### config.mk
export PLATFORM = asap7
export DESIGN_NAME = des_decrypt_core
export DESIGN_NICKNAME = d
export VERILOG_FILES = /design/src/rtl/des_decrypt_core.sv
export SDC_FILE = /design/constraint.sdc
export NUM_CORES = 1
export LEC_CHECK = 0
export ABC_AREA = 1
export BUFFER_PORTS_ARGS = -buffer_cell BUFx2_ASAP7_75t_R
export CAP_MARGIN = 20
export CORE_MARGIN = 1
export CORE_UTILIZATION = 40
export CORNER = BC
export DETAILED_ROUTE_END_ITERATION = 8
export PLACE_DENSITY = 0.67
export SYNTH_ARGS = -nofsm -noshare
export SYNTH_HDL_FRONTEND = slang
export SYNTH_SLANG_ARGS = --single-unit
### constraint.sdc
# times in ps, capacitances in fF
create_clock -name clk -period 440 [get_ports clk]
set_input_delay 66 -clock clk [delete_from_list [all_inputs] [get_ports clk]]
set_output_delay 66 -clock clk [all_outputs]
set_load 1 [all_outputs]
### src/rtl/des_decrypt_core.sv
// Iterative DES decryption core: one Feistel round per clock, subkeys produced
// on the fly by rotating C and D right so K16 comes first and K1 last.
module des_decrypt_core #(
  parameter bit CHECK_PARITY = 1'b0
) (
  input  logic        clk,
  input  logic        rst_n,
  input  logic        in_valid,
  output logic        in_ready,
  input  logic [1:64] ct,
  input  logic [1:64] key,
  output logic        out_valid,
  input  logic        out_ready,
  output logic [1:64] pt,
  output logic        busy,
  output logic        key_err
);

  localparam int IP_T [64] = '{
    58, 50, 42, 34, 26, 18, 10, 2, 60, 52, 44, 36, 28, 20, 12, 4,
    62, 54, 46, 38, 30, 22, 14, 6, 64, 56, 48, 40, 32, 24, 16, 8,
    57, 49, 41, 33, 25, 17,  9, 1, 59, 51, 43, 35, 27, 19, 11, 3,
    61, 53, 45, 37, 29, 21, 13, 5, 63, 55, 47, 39, 31, 23, 15, 7};
  localparam int FP_T [64] = '{
    40, 8, 48, 16, 56, 24, 64, 32, 39, 7, 47, 15, 55, 23, 63, 31,
    38, 6, 46, 14, 54, 22, 62, 30, 37, 5, 45, 13, 53, 21, 61, 29,
    36, 4, 44, 12, 52, 20, 60, 28, 35, 3, 43, 11, 51, 19, 59, 27,
    34, 2, 42, 10, 50, 18, 58, 26, 33, 1, 41,  9, 49, 17, 57, 25};
  localparam int E_T [48] = '{
    32,  1,  2,  3,  4,  5,  4,  5,  6,  7,  8,  9,  8,  9, 10, 11,
    12, 13, 12, 13, 14, 15, 16, 17, 16, 17, 18, 19, 20, 21, 20, 21,
    22, 23, 24, 25, 24, 25, 26, 27, 28, 29, 28, 29, 30, 31, 32,  1};
  localparam int P_T [32] = '{
    16,  7, 20, 21, 29, 12, 28, 17,  1, 15, 23, 26,  5, 18, 31, 10,
     2,  8, 24, 14, 32, 27,  3,  9, 19, 13, 30,  6, 22, 11,  4, 25};
  localparam int PC1_T [56] = '{
    57, 49, 41, 33, 25, 17,  9,  1, 58, 50, 42, 34, 26, 18,
    10,  2, 59, 51, 43, 35, 27, 19, 11,  3, 60, 52, 44, 36,
    63, 55, 47, 39, 31, 23, 15,  7, 62, 54, 46, 38, 30, 22,
    14,  6, 61, 53, 45, 37, 29, 21, 13,  5, 28, 20, 12,  4};
  localparam int PC2_T [48] = '{
    14, 17, 11, 24,  1,  5,  3, 28, 15,  6, 21, 10, 23, 19, 12,  4,
    26,  8, 16,  7, 27, 20, 13,  2, 41, 52, 31, 37, 47, 55, 30, 40,
    51, 45, 33, 48, 44, 49, 39, 56, 34, 53, 46, 42, 50, 36, 29, 32};
  // Each S-box is stored row-major: index = {b1,b6} * 16 + {b2..b5}.
  localparam int S_T [8][64] = '{
    '{14, 4, 13, 1, 2, 15, 11, 8, 3, 10, 6, 12, 5, 9, 0, 7,
      0, 15, 7, 4, 14, 2, 13, 1, 10, 6, 12, 11, 9, 5, 3, 8,
      4, 1, 14, 8, 13, 6, 2, 11, 15, 12, 9, 7, 3, 10, 5, 0,
      15, 12, 8, 2, 4, 9, 1, 7, 5, 11, 3, 14, 10, 0, 6, 13},
    '{15, 1, 8, 14, 6, 11, 3, 4, 9, 7, 2, 13, 12, 0, 5, 10,
      3, 13, 4, 7, 15, 2, 8, 14, 12, 0, 1, 10, 6, 9, 11, 5,
      0, 14, 7, 11, 10, 4, 13, 1, 5, 8, 12, 6, 9, 3, 2, 15,
      13, 8, 10, 1, 3, 15, 4, 2, 11, 6, 7, 12, 0, 5, 14, 9},
    '{10, 0, 9, 14, 6, 3, 15, 5, 1, 13, 12, 7, 11, 4, 2, 8,
      13, 7, 0, 9, 3, 4, 6, 10, 2, 8, 5, 14, 12, 11, 15, 1,
      13, 6, 4, 9, 8, 15, 3, 0, 11, 1, 2, 12, 5, 10, 14, 7,
      1, 10, 13, 0, 6, 9, 8, 7, 4, 15, 14, 3, 11, 5, 2, 12},
    '{7, 13, 14, 3, 0, 6, 9, 10, 1, 2, 8, 5, 11, 12, 4, 15,
      13, 8, 11, 5, 6, 15, 0, 3, 4, 7, 2, 12, 1, 10, 14, 9,
      10, 6, 9, 0, 12, 11, 7, 13, 15, 1, 3, 14, 5, 2, 8, 4,
      3, 15, 0, 6, 10, 1, 13, 8, 9, 4, 5, 11, 12, 7, 2, 14},
    '{2, 12, 4, 1, 7, 10, 11, 6, 8, 5, 3, 15, 13, 0, 14, 9,
      14, 11, 2, 12, 4, 7, 13, 1, 5, 0, 15, 10, 3, 9, 8, 6,
      4, 2, 1, 11, 10, 13, 7, 8, 15, 9, 12, 5, 6, 3, 0, 14,
      11, 8, 12, 7, 1, 14, 2, 13, 6, 15, 0, 9, 10, 4, 5, 3},
    '{12, 1, 10, 15, 9, 2, 6, 8, 0, 13, 3, 4, 14, 7, 5, 11,
      10, 15, 4, 2, 7, 12, 9, 5, 6, 1, 13, 14, 0, 11, 3, 8,
      9, 14, 15, 5, 2, 8, 12, 3, 7, 0, 4, 10, 1, 13, 11, 6,
      4, 3, 2, 12, 9, 5, 15, 10, 11, 14, 1, 7, 6, 0, 8, 13},
    '{4, 11, 2, 14, 15, 0, 8, 13, 3, 12, 9, 7, 5, 10, 6, 1,
      13, 0, 11, 7, 4, 9, 1, 10, 14, 3, 5, 12, 2, 15, 8, 6,
      1, 4, 11, 13, 12, 3, 7, 14, 10, 15, 6, 8, 0, 5, 9, 2,
      6, 11, 13, 8, 1, 4, 10, 7, 9, 5, 0, 15, 14, 2, 3, 12},
    '{13, 2, 8, 4, 6, 15, 11, 1, 10, 9, 3, 14, 5, 0, 12, 7,
      1, 15, 13, 8, 10, 3, 7, 4, 12, 5, 6, 11, 0, 14, 9, 2,
      7, 11, 4, 1, 9, 12, 14, 2, 0, 6, 10, 13, 15, 3, 5, 8,
      2, 1, 14, 7, 4, 10, 8, 13, 15, 12, 9, 0, 3, 5, 6, 11}};

  typedef enum logic [1:0] {IDLE, ROUND, DONE} state_t;

  state_t      state;
  logic [1:32] l_q, r_q;
  logic [1:28] c_q, d_q;
  logic [4:0]  rnd;

  logic [1:64] ip_ct, rl_new, fp_out;
  logic [1:56] pc1_key, cd_rot;
  logic [1:28] c_rot, d_rot;
  logic [1:48] subkey, e_r, s_in;
  logic [1:32] s_out, f_out, r_new;
  logic [7:0]  byte_even;

  // Right-rotation schedule that walks the encryption shifts backwards.
  always_comb begin
    c_rot = c_q;
    d_rot = d_q;
    case (rnd)
      5'd1: begin
        c_rot = c_q;
        d_rot = d_q;
      end
      5'd2, 5'd9, 5'd16: begin
        c_rot = {c_q[28], c_q[1:27]};
        d_rot = {d_q[28], d_q[1:27]};
      end
      default: begin
        c_rot = {c_q[27:28], c_q[1:26]};
        d_rot = {d_q[27:28], d_q[1:26]};
      end
    endcase
  end

  assign cd_rot = {c_rot, d_rot};
  assign s_in   = e_r ^ subkey;
  assign r_new  = l_q ^ f_out;
  assign rl_new = {r_new, r_q};

  for (genvar i = 0; i < 64; i++) begin : g_p64
    assign ip_ct[i+1]  = ct[IP_T[i]];
    assign fp_out[i+1] = rl_new[FP_T[i]];
  end
  for (genvar i = 0; i < 56; i++) begin : g_pc1
    assign pc1_key[i+1] = key[PC1_T[i]];
  end
  for (genvar i = 0; i < 48; i++) begin : g_p48
    assign subkey[i+1] = cd_rot[PC2_T[i]];
    assign e_r[i+1]    = r_q[E_T[i]];
  end
  for (genvar i = 0; i < 32; i++) begin : g_p32
    assign f_out[i+1] = s_out[P_T[i]];
  end
  for (genvar j = 0; j < 8; j++) begin : g_sbox
    logic [5:0] six;
    assign six = s_in[6*j+1 +: 6];
    assign s_out[4*j+1 +: 4] = 4'(S_T[j][{six[5], six[0], six[4:1]}]);
    assign byte_even[j] = ~^key[8*j+1 +: 8];
  end

  assign in_ready = (state == IDLE);
  assign busy     = (state == ROUND);

  always_ff @(posedge clk or negedge rst_n) begin
    if (!rst_n) begin
      state     <= IDLE;
      l_q       <= '0;
      r_q       <= '0;
      c_q       <= '0;
      d_q       <= '0;
      rnd       <= '0;
      pt        <= '0;
      out_valid <= 1'b0;
      key_err   <= 1'b0;
    end else begin
      case (state)
        IDLE: begin
          if (in_valid) begin
            {l_q, r_q} <= ip_ct;
            {c_q, d_q} <= pc1_key;
            rnd        <= 5'd1;
            key_err    <= CHECK_PARITY ? (|byte_even) : 1'b0;
            state      <= ROUND;
          end
        end
        ROUND: begin
          l_q <= r_q;
          r_q <= r_new;
          c_q <= c_rot;
          d_q <= d_rot;
          if (rnd == 5'd16) begin
            pt        <= fp_out;
            out_valid <= 1'b1;
            state     <= DONE;
          end else begin
            rnd <= rnd + 5'd1;
          end
        end
        DONE: begin
          if (out_ready) begin
            out_valid <= 1'b0;
            state     <= IDLE;
          end
        end
        default: state <= IDLE;
      endcase
    end
  end

endmodule

# ---- After elaboration in Yosys (flattened, before gate mapping)
# Memory sizes are Yosys's and may differ from the RTL's.
# Cells that the tools add are included.
dict set report totals {
  ff_bits 192
  romBits 16384
  input_bits 132
  output_inout_bits 68
  word_cells 94
  n_memories 8
}
dict set report classes {
  addsub 1
  order_cmp 8
  eq_ne 11
  n_mux 36
  n_bitwise 10
  reduce_logical 10
}
# name words word_bits read_ports rd_clocked_by_memory_dff wr line_no
set mem_list {}
lappend mem_list {{(no name shown)} 64 32 1 0 0 136} ;# assign s_out[4*j+1 +: 4] = 4'(S_T[j][{six[5], six[0], six[4:1]}]);
lappend mem_list {{(no name shown)} 64 32 1 0 0 136}
lappend mem_list {{(no name shown)} 64 32 1 0 0 136}
lappend mem_list {{(no name shown)} 64 32 1 0 0 136}
lappend mem_list {{(no name shown)} 64 32 1 0 0 136}
lappend mem_list {{(no name shown)} 64 32 1 0 0 136}
lappend mem_list {{+2 memories} n/a n/a n/a n/a n/a n/a}
# op n
set op_table {}
lappend op_table {{case mux 28 bit (2 select lines)} 4}
lappend op_table {{case mux 32 bit (2 select lines)} 2}
lappend op_table {{2-to-1 mux 32 bit} 2}
lappend op_table {{2-to-1 mux 4 bit} 16}
lappend op_table {{>= comparator 7 bit, second input constant} 8}
lappend op_table {{2-to-1 mux 28 bit} 2}
lappend op_table {{inverter 6 -> 7 bit} 8}
lappend op_table {{bitwise XOR 48 bit} 1}
lappend op_table {{bitwise XOR 32 bit} 1}
lappend op_table {{AND reduction 3 bit} 4}
lappend op_table {{2-to-1 mux 5 bit} 2}
lappend op_table {{case mux 5 bit (2 select lines)} 1}
lappend op_table {{inequality test 2 bit, second input constant} 4}
lappend op_table {{2-to-1 mux 2 bit} 3}
lappend op_table {{case mux 2 bit (3 select lines)} 1}
lappend op_table {{adder 5 x 1 -> 5 bit, second input constant} 1}
lappend op_table {{== test 5 x 1 -> 1 bit, second input constant} 1}
lappend op_table {{== test 5 x 2 -> 1 bit, second input constant} 1}
lappend op_table {{== test 5 x 4 -> 1 bit, second input constant} 1}
lappend op_table {{== test 5 bit, second input constant} 1}
lappend op_table {{AND reduction 2 bit} 2}
lappend op_table {{nonzero test 2 bit} 2}
lappend op_table {{OR reduction 3 bit} 1}
lappend op_table {{== test 2 x 1 -> 1 bit, second input constant} 1}
lappend op_table {{5 further kinds} 6}

# ---- Longest topological paths before layout
dict set report depth {
  depth_word 10
  depth_mapped 21
}

# ---- Worst setup path before layout
# Ideal clock, no wire load.
dict set report synth_path {
  path_kind {register to register}
  from {register rnd[0]}
  to {register r_q[10] (netlist name)}
  arrival_time_ps 361.8
  required_time_ps 424.8
  setup_slack_ps 63.0
  path_stages_with_launch 19
  path_buffers 1
  synth_period_minus_slack_ps 377.0
  cell_sequence {DFFASRHQNx1 -> NAND2x1 -> NOR3x2 -> INVx1 -> NAND2x2 -> NOR2x2 -> BUFx3 -> NAND2x1 -> NAND3x1 -> NAND2x1 -> NAND2x1 -> NOR2x1 -> NOR3x1 -> OAI21x1 -> NAND2x1 -> INVx1 -> OAI21x1 -> AOI21x1 -> OAI21x1}
}
dict set report synth_between {
  elab_chain_cells 10
  word_cells_on_any_way 14
}
# item line_no
set synth_rtl {}
lappend synth_rtl {{start, declared} 85} ;# logic [4:0] rnd;
lappend synth_rtl {{start signal, assigned} 175} ;# rnd <= rnd + 5'd1;
lappend synth_rtl {{== test 5 bit (tied with other cells)} 98} ;# case (rnd)
lappend synth_rtl {{OR reduction 3 bit} 98}
lappend synth_rtl {{case mux 28 bit (2 select lines) *} 98}
lappend synth_rtl {{bitwise XOR 48 bit *} 115} ;# assign s_in = e_r ^ subkey;
lappend synth_rtl {{inverter 6 -> 7 bit (implied by the code) *} 136}
lappend synth_rtl {{memory read (64 x 32 bit) / >= comparator 7 bit (equally long branches)} n/a}
lappend synth_rtl {{2-to-1 mux 4 bit (implied by the code) * (2 in a row)} 136}
lappend synth_rtl {{bitwise XOR 32 bit *} 116} ;# assign r_new = l_q ^ f_out;
lappend synth_rtl {{case mux 32 bit (2 select lines) *} 155} ;# case (state)
lappend synth_rtl {{end signal, assigned} 158} ;# {l_q, r_q} <= ip_ct;
lappend synth_rtl {{end signal, assigned} 167} ;# r_q <= r_new;
lappend synth_rtl {{end, declared} 83} ;# logic [1:32] l_q, r_q;
# Mark *: on every way between the ends. The rest lies on a longest branch, timed or not.
# A chain may end at the register's enable or synchronous reset.

# ---- Worst setup path in the final report
dict set report layout_path {
  from {register rnd[0]}
  to {register r_q[30] (netlist name)}
}
# Same word-level chain as after synthesis.

==> run_results.csv <==
group,metric,value,unit
floorplan,fp.coreArea,704,um2
yosys,syn_area,285,um2
setup_path,r2r_slack,10,ps
sta,fmax,2330,MHz
yosys,ys_types,35,
sta,tns,0,ps
cells_and_area,drive_gt1_share,19.6,%
sta,relSlewSlack,10.3,%
routing,via_per_inst,7.66,
cells_and_area,insertedDiodeCount,0,
clock_network,cts-root-buf,"BUFx8",
floorplan,die_area,823,um2
yosys,ys_seq_elements,192,
routing,wl_m2,2940,um
cells_and_area,syn_to_final_growth,12.5,%
routing,wl_m3,3840,um
setup_path,path_class,"flip-flop to flip-flop",
routing,wl_m4,1160,um
yosys,synth_top_area_share,25.5,%
clock_network,cts_buffers,17,
routing,drt_iter0_drc,429,
sta,finalSetupViolations,0,
cells_and_area,final_common_cell,"NAND2x1",
sta,period_share,97.7,%
yosys,yosysWarnings,1,
clock_network,clkTransAtPathRegs,13,ps
setup_path,cp-start-kind,"flip-flop",
global_routing,grt_pass1_wl,12000,um
floorplan,initial_core_util,40.4,%
routing,drt-wirelength-per-cell,2.70,um
cells_and_area,fillerInstances,3644,
routing,drt_drc_violations_left,0,
setup_path,required,488,ps
yosys,synth.area.top_cells,"DFFASRHQNx1 26%, OAI21x1 12%, NAND2x1 11%",
yosys,synthCells,2397,
clock_network,worstSkewPairLatency,65,ps
setup_path,end_kind,"flip-flop",
sta,slew_viol_final,0,
routing,finalWirelength,8120,um
job,maxCapViolations,0,
status,status,"complete, no violations",
setup_path,crit_fanout,54,
sta,rsz0062_at_grt,"false",
cells_and_area,layout_common_cells,"358 x NAND2x1, 327 x INVx1, 290 x OAI21x1",
placement,place.gp.congestion,0.640,
cells_and_area,finalNetCount,2885,
clock_network,cts.path.max_buffers,2,
sta,finalHoldViolations,0,
setup_path,crit_arrival,478,ps
global_routing,grt_pass1_vias,20400,
floorplan,ioPinCount,200,
routing,antenna_left,0,
sta,tightest_slew,287,ps
sta,post-route-min-period,430,ps
global_routing,grt_usage,11.7,%
routing,drtPass1Iterations,4,
clock_network,cts_sinks,192,
placement,hpwl,6400,um
routing,vias,23100,
yosys,syn_avg_cell_area,0.119,um2
clock_network,cts_tree,"done",
global_routing,grt_max_degree,79,
global_routing,overflow,0,
sta,fin_skew,6.87,ps
yosys,synth_top_cell_by_area,"DFFASRHQNx1",
yosys,synth_seq_area_share,25.5,%
hold_path,min_path_type,"primary input to async pin",
floorplan,fp-row-count,98,
floorplan,die_h,28.7,um
clock_network,htree_levels,4,
floorplan,die_w,28.7,um
placement,portBuffers,190,
==> flip-flops by register name, summed over array words and instances, names as in the netlist <==
signal     count
c_q           28
d_q           28
l_q           32
r_q           32
rnd            5
state          2
out_valid      1
pt            64
==> worst paths after layout <==
| path | from | endpoint | depth (start not counted) |
|---|---|---|---|
| max | rnd[0] | r_q[30] | 19 |
| min | rst_n | c_q[16] | 1 |
| max reg2reg | rnd[0] | r_q[30] | 19 |
| min reg2reg | pt[44] | pt[44] | 1 |
| max in group asynchronous | rst_n | pt[63] | 3 |
| min in group clk | ct[27] | r_q[13] | 3 |
==> cell families after synthesis <==
| logic type | count (synthesis) | share of synthesized area, % |
|---|---|---|
| simple gates | 801 | 27.4 |
| compound gates | 889 | 35.1 |
| other cells | 2 | 0.0307 |
| buf+inv | 447 | 8.26 |
| flops | 192 | 25.5 |
| xor+xnor | 66 | 3.72 |
==> synth_stat cells (all sizes together) <==
| cell | n |
|---|---|
| AO21 | 148 |
| AO221 | 8 |
| OAI22 | 11 |
| OR2 | 27 |
| AND4 | 1 |
| XOR2 | 65 |
| AND2 | 19 |
| AO32 | 10 |
| AND3 | 39 |
| NAND2 | 376 |
| OA21 | 98 |
| AOI21 | 244 |
| XNOR2 | 1 |
| INV | 337 |
| TIELO | 1 |
| TIEHI | 1 |
| AOI211 | 3 |
| DFFASRHQN | 192 |
| AOI22 | 16 |
| NAND3 | 76 |
| BUF | 110 |
| OAI21 | 290 |
| OR4 | 18 |
| OR3 | 1 |
| NOR3 | 11 |
| AO22 | 53 |
| OA211 | 8 |
| NOR2 | 233 |
==> per-layer routing <==
layer	track usage (%)	up-vias	share of wire, %
M2	27.7	12700	36
M5	2.18	0	2.3
M3	22.6	1725	47
M7	0	-	0
M4	4.83	170	14
M1	-	8452	-
M6	0	0	0
==> final cells by class <==
class / instances / area [um2] / share of cell area, %
multi-input combinational: 1756 / 189 / 58.8
inverter: 337 / 14.9 / 4.65
sequential: 192 / 72.8 / 22.7
timing repair buffer: 256 / 20.8 / 6.50
clock inverter: 13 / 2.22 / 0.691
tie: 193 / 8.44 / 2.63
clock buffer: 19 / 5.55 / 1.73
tap: 246 / 7.17 / 2.24
==> through the flow <==
step	utilization, %	setup slack (ps)	instance area [um2]	hold slack (ps)	cells
floorplan	-	63.0	293	36.9	2588
global placement	44.2	14.0	312	38.3	2971
detailed placement	44.2	10.8	312	38.2	2971
CTS	45.3	4.65	319	9.46	3003
global route	45.5	1.10	321	7.47	3012
finish	45.5	10.1	321	11.0	3012
==> repair_timing <==
| item | in CTS | in global routing |
|---|---|---|
| setup buffers | 0 | 8 |
| endpoints found under the setup margin | 0 | 19 |
| gates resized for setup | 0 | 6 |
| hold buffers | 0 | 0 |
==> worst max-delay path, stage by stage (launching register included) <==
cell         delay, ps
DFFASRHQNx1         61
INVx2               19
NAND2x1             13
NOR2x1              11
OAI21x1             14
NAND2x2             16
BUFx10              28
AOI21x1             21
INVx1               19
OAI21x1             10
NAND2x1             35
NOR2x1              36
AO21x1              27
NOR2x1              10
AOI21x1              8
NAND2x1             16
INVx1                9
OAI21x1             13
AOI21x1             12
OAI21x1             11
Power is left out: the tool's default activity adds up to more than one toggle a clock period on the data nets, which glitch-free logic cannot reach.
